--- src/rtl/rom_frame_streamer_pkg.sv ---
`default_nettype none
// ----------------------------------------------------------------------------
// rom_frame_streamer_pkg : shared FSM type and default sizes (rev 1.0)
// ----------------------------------------------------------------------------
package rom_frame_streamer_pkg;

   localparam int DEFAULT_DATA_W = 24;
   localparam int DEFAULT_ADDR_W = 13;
   localparam int DEFAULT_DEPTH  = 4800;
   localparam int FRAME_CNT_W    = 16;

   typedef enum logic [1:0] {
      ST_IDLE  = 2'd0,
      ST_RUN   = 2'd1,
      ST_DRAIN = 2'd2,
      ST_FIN   = 2'd3
   } state_e;

endpackage
`default_nettype wire

--- src/rtl/rom_frame_streamer_skid_buffer2.sv ---
`default_nettype none
// ----------------------------------------------------------------------------
// skid_buffer2 : two-entry in-order buffer, entry 0 is always the head (rev 1.0)
// ----------------------------------------------------------------------------
module skid_buffer2 import rom_frame_streamer_pkg::*; #(
   parameter int DATA_W = DEFAULT_DATA_W
) (
   input  logic              clk,
   input  logic              rst,
   input  logic              push,
   input  logic [DATA_W-1:0] push_data,
   input  logic              pop,
   output logic [DATA_W-1:0] head,
   output logic [1:0]        occ
);

   logic [DATA_W-1:0] ent0_q, ent0_d;
   logic [DATA_W-1:0] ent1_q, ent1_d;
   logic [1:0]        occ_q, occ_d;
   logic              do_pop;

   always_comb begin
      ent0_d = ent0_q;
      ent1_d = ent1_q;
      occ_d  = occ_q;
      do_pop = pop && (occ_q != 2'd0);
      case ({push, do_pop})
         2'b10: begin
            if (occ_q != 2'd2) begin
               if (occ_q == 2'd0) ent0_d = push_data;
               else               ent1_d = push_data;
               occ_d = occ_q + 2'd1;
            end
         end
         2'b01: begin
            ent0_d = ent1_q;
            occ_d  = occ_q - 2'd1;
         end
         2'b11: begin
            // Simultaneous push/pop keeps occupancy; the new word lands behind any survivor.
            if (occ_q == 2'd1) begin
               ent0_d = push_data;
            end else begin
               ent0_d = ent1_q;
               ent1_d = push_data;
            end
         end
         default: ;
      endcase
   end

   always_ff @(posedge clk or negedge rst) begin
      if (!rst) begin
         ent0_q <= '0;
         ent1_q <= '0;
         occ_q  <= 2'd0;
      end else begin
         ent0_q <= ent0_d;
         ent1_q <= ent1_d;
         occ_q  <= occ_d;
      end
   end

   assign head = ent0_q;
   assign occ  = occ_q;

endmodule
`default_nettype wire

--- src/rtl/rom_frame_streamer.sv ---
`default_nettype none
// ----------------------------------------------------------------------------
// rom_frame_streamer : streams a wrapped ROM address window into a FIFO (rev 1.0)
// ----------------------------------------------------------------------------
module rom_frame_streamer import rom_frame_streamer_pkg::*; #(
   parameter int DATA_W = DEFAULT_DATA_W,
   parameter int ADDR_W = DEFAULT_ADDR_W,
   parameter int DEPTH  = DEFAULT_DEPTH
) (
   input  logic                   clk,
   input  logic                   rst,
   input  logic                   start,
   input  logic                   loop_en,
   input  logic                   abort,
   input  logic [ADDR_W-1:0]      base_addr,
   input  logic [ADDR_W-1:0]      frame_len,
   output logic [ADDR_W-1:0]      rom_addr,
   input  logic [DATA_W-1:0]      rom_data,
   input  logic                   fifo_full,
   output logic                   wen,
   output logic [DATA_W-1:0]      data_out,
   output logic                   busy,
   output logic                   done,
   output logic [FRAME_CNT_W-1:0] frame_cnt
);

   localparam logic [ADDR_W-1:0] LAST_ADDR = ADDR_W'(DEPTH - 1);

   state_e                 state_q, state_d;
   logic [ADDR_W-1:0]      addr_q, addr_d;
   logic [ADDR_W-1:0]      base_q, base_d;
   logic [ADDR_W-1:0]      len_q, len_d;
   logic [ADDR_W-1:0]      issued_q, issued_d;
   logic                   inflight_q, inflight_d;
   logic                   aborted_q, aborted_d;
   logic [FRAME_CNT_W-1:0] frame_cnt_q, frame_cnt_d;

   logic       rom_rd;
   logic       pop;
   logic       reads_left;
   logic [1:0] occ;
   logic [2:0] pending;

   // Words that will occupy the buffer next cycle if nothing new is issued.
   assign pending    = 3'(occ) + 3'(inflight_q) - 3'(pop);
   assign reads_left = (issued_q != len_q);
   assign rom_rd     = (state_q == ST_RUN) && !abort && reads_left && (pending < 3'd2);
   assign wen        = (occ != 2'd0) && !fifo_full;
   assign pop        = wen;

   always_comb begin
      state_d     = state_q;
      addr_d      = addr_q;
      base_d      = base_q;
      len_d       = len_q;
      issued_d    = issued_q;
      inflight_d  = rom_rd;
      aborted_d   = aborted_q;
      frame_cnt_d = frame_cnt_q;

      if (rom_rd) begin
         addr_d   = (addr_q == LAST_ADDR) ? '0 : addr_q + ADDR_W'(1);
         issued_d = issued_q + ADDR_W'(1);
      end

      case (state_q)
         ST_IDLE: begin
            if (start && !abort) begin
               state_d   = ST_RUN;
               base_d    = base_addr;
               len_d     = frame_len;
               addr_d    = base_addr;
               issued_d  = '0;
               aborted_d = 1'b0;
            end
         end
         ST_RUN: begin
            if (abort) begin
               state_d   = ST_DRAIN;
               aborted_d = 1'b1;
            end else if (!reads_left || (rom_rd && (issued_q + ADDR_W'(1) == len_q))) begin
               state_d = ST_DRAIN;
            end
         end
         ST_DRAIN: begin
            if ((occ == 2'd0) && !inflight_q) begin
               state_d = aborted_q ? ST_IDLE : ST_FIN;
            end
         end
         ST_FIN: begin
            frame_cnt_d = frame_cnt_q + FRAME_CNT_W'(1);
            if (loop_en && !abort) begin
               state_d  = ST_RUN;
               addr_d   = base_q;
               issued_d = '0;
            end else begin
               state_d = ST_IDLE;
            end
         end
         default: state_d = ST_IDLE;
      endcase
   end

   always_ff @(posedge clk or negedge rst) begin
      if (!rst) begin
         state_q     <= ST_IDLE;
         addr_q      <= '0;
         base_q      <= '0;
         len_q       <= '0;
         issued_q    <= '0;
         inflight_q  <= 1'b0;
         aborted_q   <= 1'b0;
         frame_cnt_q <= '0;
      end else begin
         state_q     <= state_d;
         addr_q      <= addr_d;
         base_q      <= base_d;
         len_q       <= len_d;
         issued_q    <= issued_d;
         inflight_q  <= inflight_d;
         aborted_q   <= aborted_d;
         frame_cnt_q <= frame_cnt_d;
      end
   end

   skid_buffer2 #(
      .DATA_W (DATA_W)
   ) u_skid (
      .clk       (clk),
      .rst       (rst),
      .push      (inflight_q),
      .push_data (rom_data),
      .pop       (pop),
      .head      (data_out),
      .occ       (occ)
   );

   assign rom_addr  = addr_q;
   assign busy      = (state_q != ST_IDLE);
   assign done      = (state_q == ST_FIN);
   assign frame_cnt = frame_cnt_q;

endmodule
`default_nettype wire

--- config.mk ---
export PLATFORM = ihp-sg13g2
export DESIGN_NAME = rom_frame_streamer
export DESIGN_NICKNAME = d
export VERILOG_FILES = /design/src/rtl/rom_frame_streamer_pkg.sv /design/src/rtl/rom_frame_streamer_skid_buffer2.sv /design/src/rtl/rom_frame_streamer.sv
export SDC_FILE = /design/constraint.sdc
export NUM_CORES = 1
export LEC_CHECK = 0
export BUFFER_PORTS_ARGS = -buffer_cell sg13g2_buf_2
export CAP_MARGIN = 25
export CORE_MARGIN = 25
export CORE_UTILIZATION = 35
export CTS_CLUSTER_SIZE = 5
export DETAILED_ROUTE_END_ITERATION = 10
export SYNTH_ARGS = -nofsm -noshare
export SYNTH_HDL_FRONTEND = slang
export SYNTH_SLANG_ARGS = --single-unit
--- constraint.sdc ---
create_clock -name clk -period 1.6 [get_ports clk]
set_input_delay 0.32 -clock clk [delete_from_list [all_inputs] [get_ports clk]]
set_output_delay 0.32 -clock clk [all_outputs]
set_load 0.005 [all_outputs]
==> results of run 1 <==
layout by cell type, fill, tap and decap left out, drive strengths merged, types with 11 or more instances in the layout:
master	instances
a22oi	14
a21oi	58
nand2	28
dfrbpq	122
inv	28
nor3	18
buf	245
nor2b	31
o21ai	21
nand4	12
mux2	54
nand3	16
xor2	11
nor2	49
xnor2	40
synthesized netlist by cell type (11+ instances only):
| master | count | area share [%] |
|---|---|---|
| nand4_1 | 12 | 1.2 |
| xnor2_1 | 40 | 5.2 |
| xor2_1 | 11 | 1.4 |
| a21oi_1 | 58 | 4.7 |
| buf_1 | 33 | 2.1 |
| nor2_1 | 49 | 3.2 |
| nor3_1 | 15 | 1.2 |
| mux2_1 | 54 | 8.8 |
| inv_1 | 22 | 1.1 |
| a22oi_1 | 14 | 1.4 |
| nand3_1 | 16 | 1.3 |
| dfrbpq_1 | 122 | 54 |
| nor2b_1 | 30 | 2.4 |
| o21ai_1 | 21 | 1.7 |
| nand2_1 | 27 | 1.8 |
cells by family (layout without fill, tap and decap cells):
kind of cell | count (synthesis) | count (layout) | share of synthesized area, %
mux | 54 | 54 | 8.78
simple gates | 197 | 197 | 16.4
xor+xnor | 51 | 51 | 6.63
compound gates | 106 | 106 | 9.34
buf+inv | 68 | 273 | 5.33
flops | 122 | 122 | 53.5
routing by layer:
metal   vias to the layer above  part of all wire, %  GRT usage, %
Metal1                     2577                    -             -
Metal2                     2133                   49          12.8
Metal3                       55                   49          10.3
Metal4                        5                  1.1        0.0590
Metal5                        -                 0.33        0.0737
worst max-delay path, cell delays in order (launching register included):
cell and delay [ns]:
dfrbpq_1 0.22, buf_1 0.15, and4_1 0.23, and4_1 0.26, mux2_1 0.19, mux2_1 0.11
and3_1 0.09, a221oi_1 0.11
path summary, 6_finish.rpt:
| kind | startpoint | to | slack, ns | depth (start not counted) |
|---|---|---|---|---|
| worst min register to register | frame_cnt[14] | frame_cnt[14] | 0.28 | 1 |
| max in group asynchronous | rst | u_skid.head[0] | 0.94 | 4 |
| worst min-delay path | frame_len[11] | len_q[11] | 0.12 | 3 |
| min in group asynchronous | rst | frame_cnt[3] | 0.24 | 2 |
| worst max register to register | issued_q[1] | state_q[0] | 0.10 | 7 |
| worst max-delay path | issued_q[1] | state_q[0] | 0.10 | 7 |
area by class of cell:
type	instances	area, µm²	share of cell area [%]
clock inverters	6	32.7	0.233
repair buffers	196	1750	12.5
clock buffers	49	1500	10.7
flip-flops and latches	122	5980	42.7
inverters	22	120	0.856
multi-input cells	408	4610	32.9
power groups by stage:
stage / Sequential (mW) / Combinational (mW) / Clock [mW]
finish: 6.37 / 2.70 / 4.15
global route: 6.48 / 3.03 / 4.35
CTS: 6.38 / 2.74 / 4.19
detailed placement: 6.40 / 2.71 / 0
global placement: 6.38 / 2.67 / 0
floorplan: 6.21 / 1.77 / 0
state kept, by name (all words and copies together) (netlist names):
name,flops
issued_q,13
u_skid.ent1_q,24
frame_cnt,16
len_q,13
u_skid.occ,2
inflight_q,1
u_skid.head,24
base_q,13
rom_addr,13
aborted_q,1
state_q,2
per-stage QoR:
step           total power [mW]  instances
6_report                   13.2        803
5_1_grt                    13.9        803
4_1_cts                    13.3        803
3_5_place_dp               9.11        748
3_3_place_gp               9.05        748
2_1_floorplan              7.98        598
==> qor.yml, run 1 <==
cts-root-buf: "buf_8"
postCtsSetupBuffers: 0
postPlaceCellArea_um2: 12400
combPwrFrac_pct: 20.4
clkSinkCount: 122
timing_hold_violations_final: 0
place_congestion: 0.552
p_per_area_nw_per_um2: 945
clock_latency_ns: 0.37
dr.first_iter.drc_count: 174
syn2layout_area_growth_pct: 25.4
detail_route.drc_violations: 0
swShare_pct: 22.9
nFillCells: 1806
hpwl_um: 17500
synth_area_per_cell_um2: 18.7
worst_setup_path_end_kind: "register"
die_h_um: 229
grt_first_pass_wirelength_um: 34300
wl_per_cell_um: 28.0
grt-ovfl-total: 0
synth_seq_cells: 122
layout.nets: 855
layout_min_cycle_time_ns: 1.50
numPortBuffers: 111
wl_metal2_um: 11100
p_int_mw: 10.2
grt_start_max_net_pins: 17
die_w_um: 229
ant_nets: 0
numCtsBuffers: 49
dp_slack_ns: 0.0537
critPathMaxFanout: 6
clk_pin_slew_ns: 0.02
synth_cells: 598
pwr-share-clk_pct: 31.4
critPathArrivalTime_ns: 1.72
power_leakage_nw: 1160
setup_viol: 0
ctsResizeCount: 0
yosys_warnings: 1
drt-vias-per-instance: 5.94
fmax_ghz: 0.667
run_status: "finished, violations left"
core_area_um2: 31000
layout-drive-gt1-share_pct: 23.9
critPathLaunchType: "register"
wirelength_um: 22500
dr_wl_metal4_um: 247
vias: 4770
ios: 112
grt_use_total_pct: 5.74
taps: 0
final.setup.worst_slack_ns: 0.101
die_area_um2: 52300
slew_violations: 0
syn_nets: 654
drv_fanout: 1
grt_pass1_vias: 5172
worstMarginPinSlew_ns: 0.387
antenna_found_initial: 0
worst_ep_required_time_ns: 1.83
worst_hold_slack_ns: 0.117
htree_levels: 5
drt-pass1-iter-count: 4
fin_skew_ns: 0.00524
row_count: 46
ys.flop_type: "dfrbpq_1"
cts_tree: "done"
peakVddDrop_uv: 7660
synth.distinct_cells: 33
ys_seq_area_share_pct: 53.5
ctsHoldBuffers: 0
synth.cell_area_um2: 11200
fin_setup_tns_ns: 0
wl_metal3_um: 11100
rsz0062_at_grt: "no"
worst-setup-path-type: "reg2reg"
fin_area_um2: 14000
p_switching_mw: 3.03
hp-class: "in2reg"
start_util_pct: 36.0
relSlewSlack_pct: 84.6
cts.path.max_buffers: 3
failed_checks: "fanout limit"
seqPwrFrac_pct: 48.2
period_share_pct: 93.7
diodes: 0
drv_cap: 0
final_util_pct: 45.2
Note: power is estimated with default switching activity, not from simulation.
==> run 2, diff against run 1 <==
--- a/config.mk
+++ b/config.mk
@@ -11,6 +11,9 @@
 export CORE_UTILIZATION = 35
 export CTS_CLUSTER_SIZE = 5
 export DETAILED_ROUTE_END_ITERATION = 10
+export MAX_ROUTING_LAYER = Metal4
+export SKIP_LAST_GASP = 1
+export SLEW_MARGIN = 10
 export SYNTH_ARGS = -nofsm -noshare
 export SYNTH_HDL_FRONTEND = slang
 export SYNTH_SLANG_ARGS = --single-unit
==> qor.yml, run 2 (same netlist as run 1, synthesis figures left out) <==
place_congestion: 0.687
gr-usage-metal4_pct: 0
ios: 112
peakVddDrop_uv: 7690
power_leakage_nw: 1170
start_util_pct: 36.0
wl_per_cell_um: 28.0
run_status: "finished, violations left"
fin_setup_tns_ns: 0
p_per_area_nw_per_um2: 945
row_count: 46
grt-ovfl-total: 0
postCtsSetupBuffers: 0
vias: 4775
drv_fanout: 1
grt_pass1_vias: 5178
relSlewSlack_pct: 84.5
die_area_um2: 52300
core_area_um2: 31000
numPortBuffers: 111
diodes: 0
grt_use_total_pct: 7.96
slew_violations: 0
final_cell_mix: "buf_2 (125), dfrbpq_1 (122), buf_1 (63)"
grt_start_max_net_pins: 17
hpwl_um: 17500
worstMarginPinSlew_ns: 0.388
detail_route.drc_violations: 0
r2r-start: "issued_q[0]"
multi_input_area_um2: 4600
timing_hold_violations_final: 0
ctsHoldBuffers: 0
holdPathEnd: "len_q[11]"
worst_ep_required_time_ns: 1.83
die_w_um: 229
wirelength_um: 22500
seqCellArea_um2: 5980
rsz0062_at_grt: "no"
dr.first_iter.drc_count: 188
cts-root-buf: "buf_8"
taps: 0
grt_first_pass_wirelength_um: 34300
drt-vias-per-instance: 5.95
r2r-end: "rom_addr[12]"
critPathLaunchType: "register"
drt-pass1-iter-count: 4
htree_levels: 5
worst_setup_path_end_kind: "register"
hp-start: "frame_len[11]"
hold_depth: 3
ant_nets: 0
worst_r2r_path_depth: 7
layout-drive-gt1-share_pct: 23.7
fmax_ghz: 0.667
grtUsagemetal3_pct: 10.3
layout_min_cycle_time_ns: 1.50
die_h_um: 229
ctsResizeCount: 0
setup_viol: 0
antenna_found_initial: 0
grt-busiest-layer: "Metal2"
critPathMaxFanout: 8
fin_skew_ns: 0.0176
numCtsBuffers: 49
clkSinkCount: 122
cts.path.max_buffers: 3
layout_commonest_cell: "buf_2"
layout.nets: 855
drv_cap: 0
worst-setup-path-type: "reg2reg"
use_metal2_pct: 13.0
hp-class: "in2reg"
syn2layout_area_growth_pct: 25.3
period_share_pct: 93.7
r2r_slack_ns: 0.10
failed_checks: "fanout limit"
final_util_pct: 45.2
critPathArrivalTime_ns: 1.72
clk_pin_slew_ns: 0.02
clock_latency_ns: 0.37
cts_tree: "done"
nFillCells: 1808
-- run 2: cell types whose count changed in the layout (fill, tap and decap cells not counted) --
cell,before,now
buf_2,126,125
buf_1,62,63
nand2b_1,6,7
nand2b_2,1,0
-- run 2: power breakdown --
part / switching [mW] / internal [mW] / total [mW]
clock network: 1.18 / 2.97 / 4.15
logic: 1.28 / 1.42 / 2.70
registers: 0.564 / 5.81 / 6.37
total: 3.02 / 10.2 / 13.2
-- run 2: how the worst max path moves through the flow --
stage,end,cells after the start,slack [ns],startpoint
after CTS,rom_addr[10],7,0.04,issued_q[2]
after detailed placement,rom_addr[10],7,0.05,issued_q[2]
after floorplan,rom_addr[12],8,0.18,fifo_full
after global routing,rom_addr[12],7,0.01,issued_q[0]
after global placement,rom_addr[11],7,0.08,issued_q[2]
final,rom_addr[12],7,0.10,issued_q[0]
-- run 2: per-layer routing --
metal | up-vias | share of wire, % | wire, µm
Metal5 | - | 0 | 0
Metal4 | 0 | 1.0 | 231
Metal3 | 47 | 50 | 11100
Metal2 | 2152 | 49 | 11100
Metal1 | 2576 | - | -
-- run 2: layout make-up --
| cell class | count | area share (%) |
|---|---|---|
| Clock buffer | 49 | 10.8 |
| Clock inverter | 6 | 0.233 |
| Inverter | 22 | 0.856 |
| Multi-Input combinational cell | 408 | 32.9 |
| Sequential cell | 122 | 42.7 |
| Timing Repair Buffer | 196 | 12.5 |
-- run 2: through the flow --
stage | area, µm² | hold slack [ns] | setup slack, ns | instances | power, mW
2_1_floorplan | 11200 | 0.268 | 0.178 | 598 | 7.98
3_5_place_dp | 12400 | 0.278 | 0.0537 | 748 | 9.11
3_3_place_gp | 12400 | 0.271 | 0.0843 | 748 | 9.05
4_1_cts | 14000 | 0.0992 | 0.0417 | 803 | 13.3
5_1_grt | 14000 | 0.0730 | 0.0140 | 803 | 13.9
6_report | 14000 | 0.118 | 0.101 | 803 | 13.2
-- run 2: worst max-delay path: stages, from the launching register on --
cell      delay [ns]
dfrbpq_1        0.27
nand2b_1        0.18
and4_1          0.16
and4_2          0.16
nor4_2          0.15
buf_1           0.19
nand3_1         0.12
a221oi_1        0.14
==> run 3, diff against run 2 <==
--- a/config.mk
+++ b/config.mk
@@ -9,6 +9,7 @@
 export CAP_MARGIN = 25
 export CORE_MARGIN = 25
 export CORE_UTILIZATION = 35
+export CTS_BUF_LIST = sg13g2_buf_16
 export CTS_CLUSTER_SIZE = 5
 export DETAILED_ROUTE_END_ITERATION = 10
 export MAX_ROUTING_LAYER = Metal4
==> qor.yml, run 3 (same netlist as run 1, synthesis figures left out) <==
dr.first_iter.drc_count: 198
final_cell_mix: "buf_2 (125), dfrbpq_1 (122), buf_1 (63)"
hpwl_um: 17500
hp-class: "in2reg"
power_leakage_nw: 1140
drv_fanout: 1
diodes: 0
worstPathCellList: "buf_1 > and4_1 > and4_1 > mux2_1 > mux2_1 > and3_1 > a221oi_1"
total_power_mw: 14.9
p_per_area_nw_per_um2: 1020
fin_setup_tns_ns: 0
grt_first_pass_wirelength_um: 34600
place_congestion: 0.687
vias: 4747
nFillCells: 1747
syn2layout_area_growth_pct: 31.8
htree_levels: 5
cts-root-buf: "buf_16"
die_area_um2: 52300
numCtsBuffers: 49
dp.cells: 748
grt_pass1_vias: 5205
start_util_pct: 36.0
critPathSlowestCell: "and4_1"
clk_pin_slew_ns: 0.02
clock_latency_ns: 0.30
layout_min_cycle_time_ns: 1.49
ant_nets: 0
worst_setup_path_end_kind: "register"
fin_skew_ns: 0.0214
antenna_found_initial: 0
critPathMaxStageDelay_ns: 0.26
period_share_pct: 93.1
detail_route.drc_violations: 0
grt_start_max_net_pins: 17
relSlewSlack_pct: 85.9
ios: 112
failed_checks: "fanout limit"
finalNonFillerCells: 803
cts_tree: "done"
peakVddDrop_uv: 10200
critPathLaunchType: "register"
drt-pass1-iter-count: 5
die_w_um: 229
timing_hold_violations_final: 0
taps: 0
worst_ep_required_time_ns: 1.74
dr_wl_metal4_um: 389
clkSinkCount: 122
worstMarginPinSlew_ns: 0.353
critPathMaxFanout: 6
run_status: "finished, violations left"
grt-ovfl-total: 0
core_area_um2: 31000
drv_cap: 0
layout_commonest_cell: "buf_2"
seqCellArea_um2: 5980
fmax_ghz: 0.671
critPathArrivalTime_ns: 1.63
grt_use_total_pct: 8.04
wl_per_cell_um: 28.2
wl_metal2_um: 11100
final_util_pct: 47.5
setup_viol: 0
drt-vias-per-instance: 5.91
numPortBuffers: 111
worst-setup-path-type: "reg2reg"
layout.nets: 855
rsz0062_at_grt: "no"
cts.path.max_buffers: 3
slew_violations: 0
row_count: 46
layout-drive-gt1-share_pct: 23.7
die_h_um: 229
multi_input_area_um2: 4600
wl_metal3_um: 11200
wirelength_um: 22700
==> run 3: critical path: cells and delay by family, from the launching register on <==
kind	cells	cell delay [ns]
simple gates	3	0.57
mux	2	0.30
flops	1	0.21
buf+inv	1	0.15
compound gates	1	0.11
==> run 3: cell type report <==
| type | instances | area share [%] |
|---|---|---|
| repair buffers | 196 | 11.9 |
| clock buffers | 49 | 15.1 |
| clock inverters | 6 | 0.222 |
| multi-input cells | 408 | 31.3 |
| flip-flops and latches | 122 | 40.6 |
| inverters | 22 | 0.814 |
==> run 3: final timing paths <==
kind	startpoint	to	slack, ns	depth (start not counted)
max	issued_q[1]	state_q[0]	0.11	7
min	frame_len[11]	len_q[11]	0.20	3
max reg2reg	issued_q[1]	state_q[0]	0.11	7
min reg2reg	frame_cnt[15]	frame_cnt[15]	0.28	1
max in group asynchronous	rst	u_skid.head[0]	0.85	4
min in group asynchronous	rst	frame_cnt[3]	0.32	2
==> run 3: metal layers <==
metal   GRT usage [%]  part of all wire (%)
Metal5              -                     0
Metal4              0                   1.7
Metal3           10.4                    49
Metal2           13.0                    49
==> run 3: stage by stage <==
step	worst slack (ns)	area [µm²]	hold WS, ns
after global routing	0.0170	14700	0.137
final	0.110	14700	0.200
after floorplan	0.178	11200	0.268
after global placement	0.0843	12400	0.271
after detailed placement	0.0537	12400	0.278
after CTS	0.0446	14700	0.178
==> run 3: where the power goes <==
group,switching (mW),internal (mW)
combinational,1.28,1.42
clock,1.43,4.44
sequential,0.562,5.81
==> run 3: timing repair <==
| item | in CTS | in global routing |
|---|---|---|
| setup endpoints to repair | 0 | 13 |
| gates resized for setup | 0 | 2 |
| setup buffers | 0 | 0 |
| hold buffers | 0 | 0 |
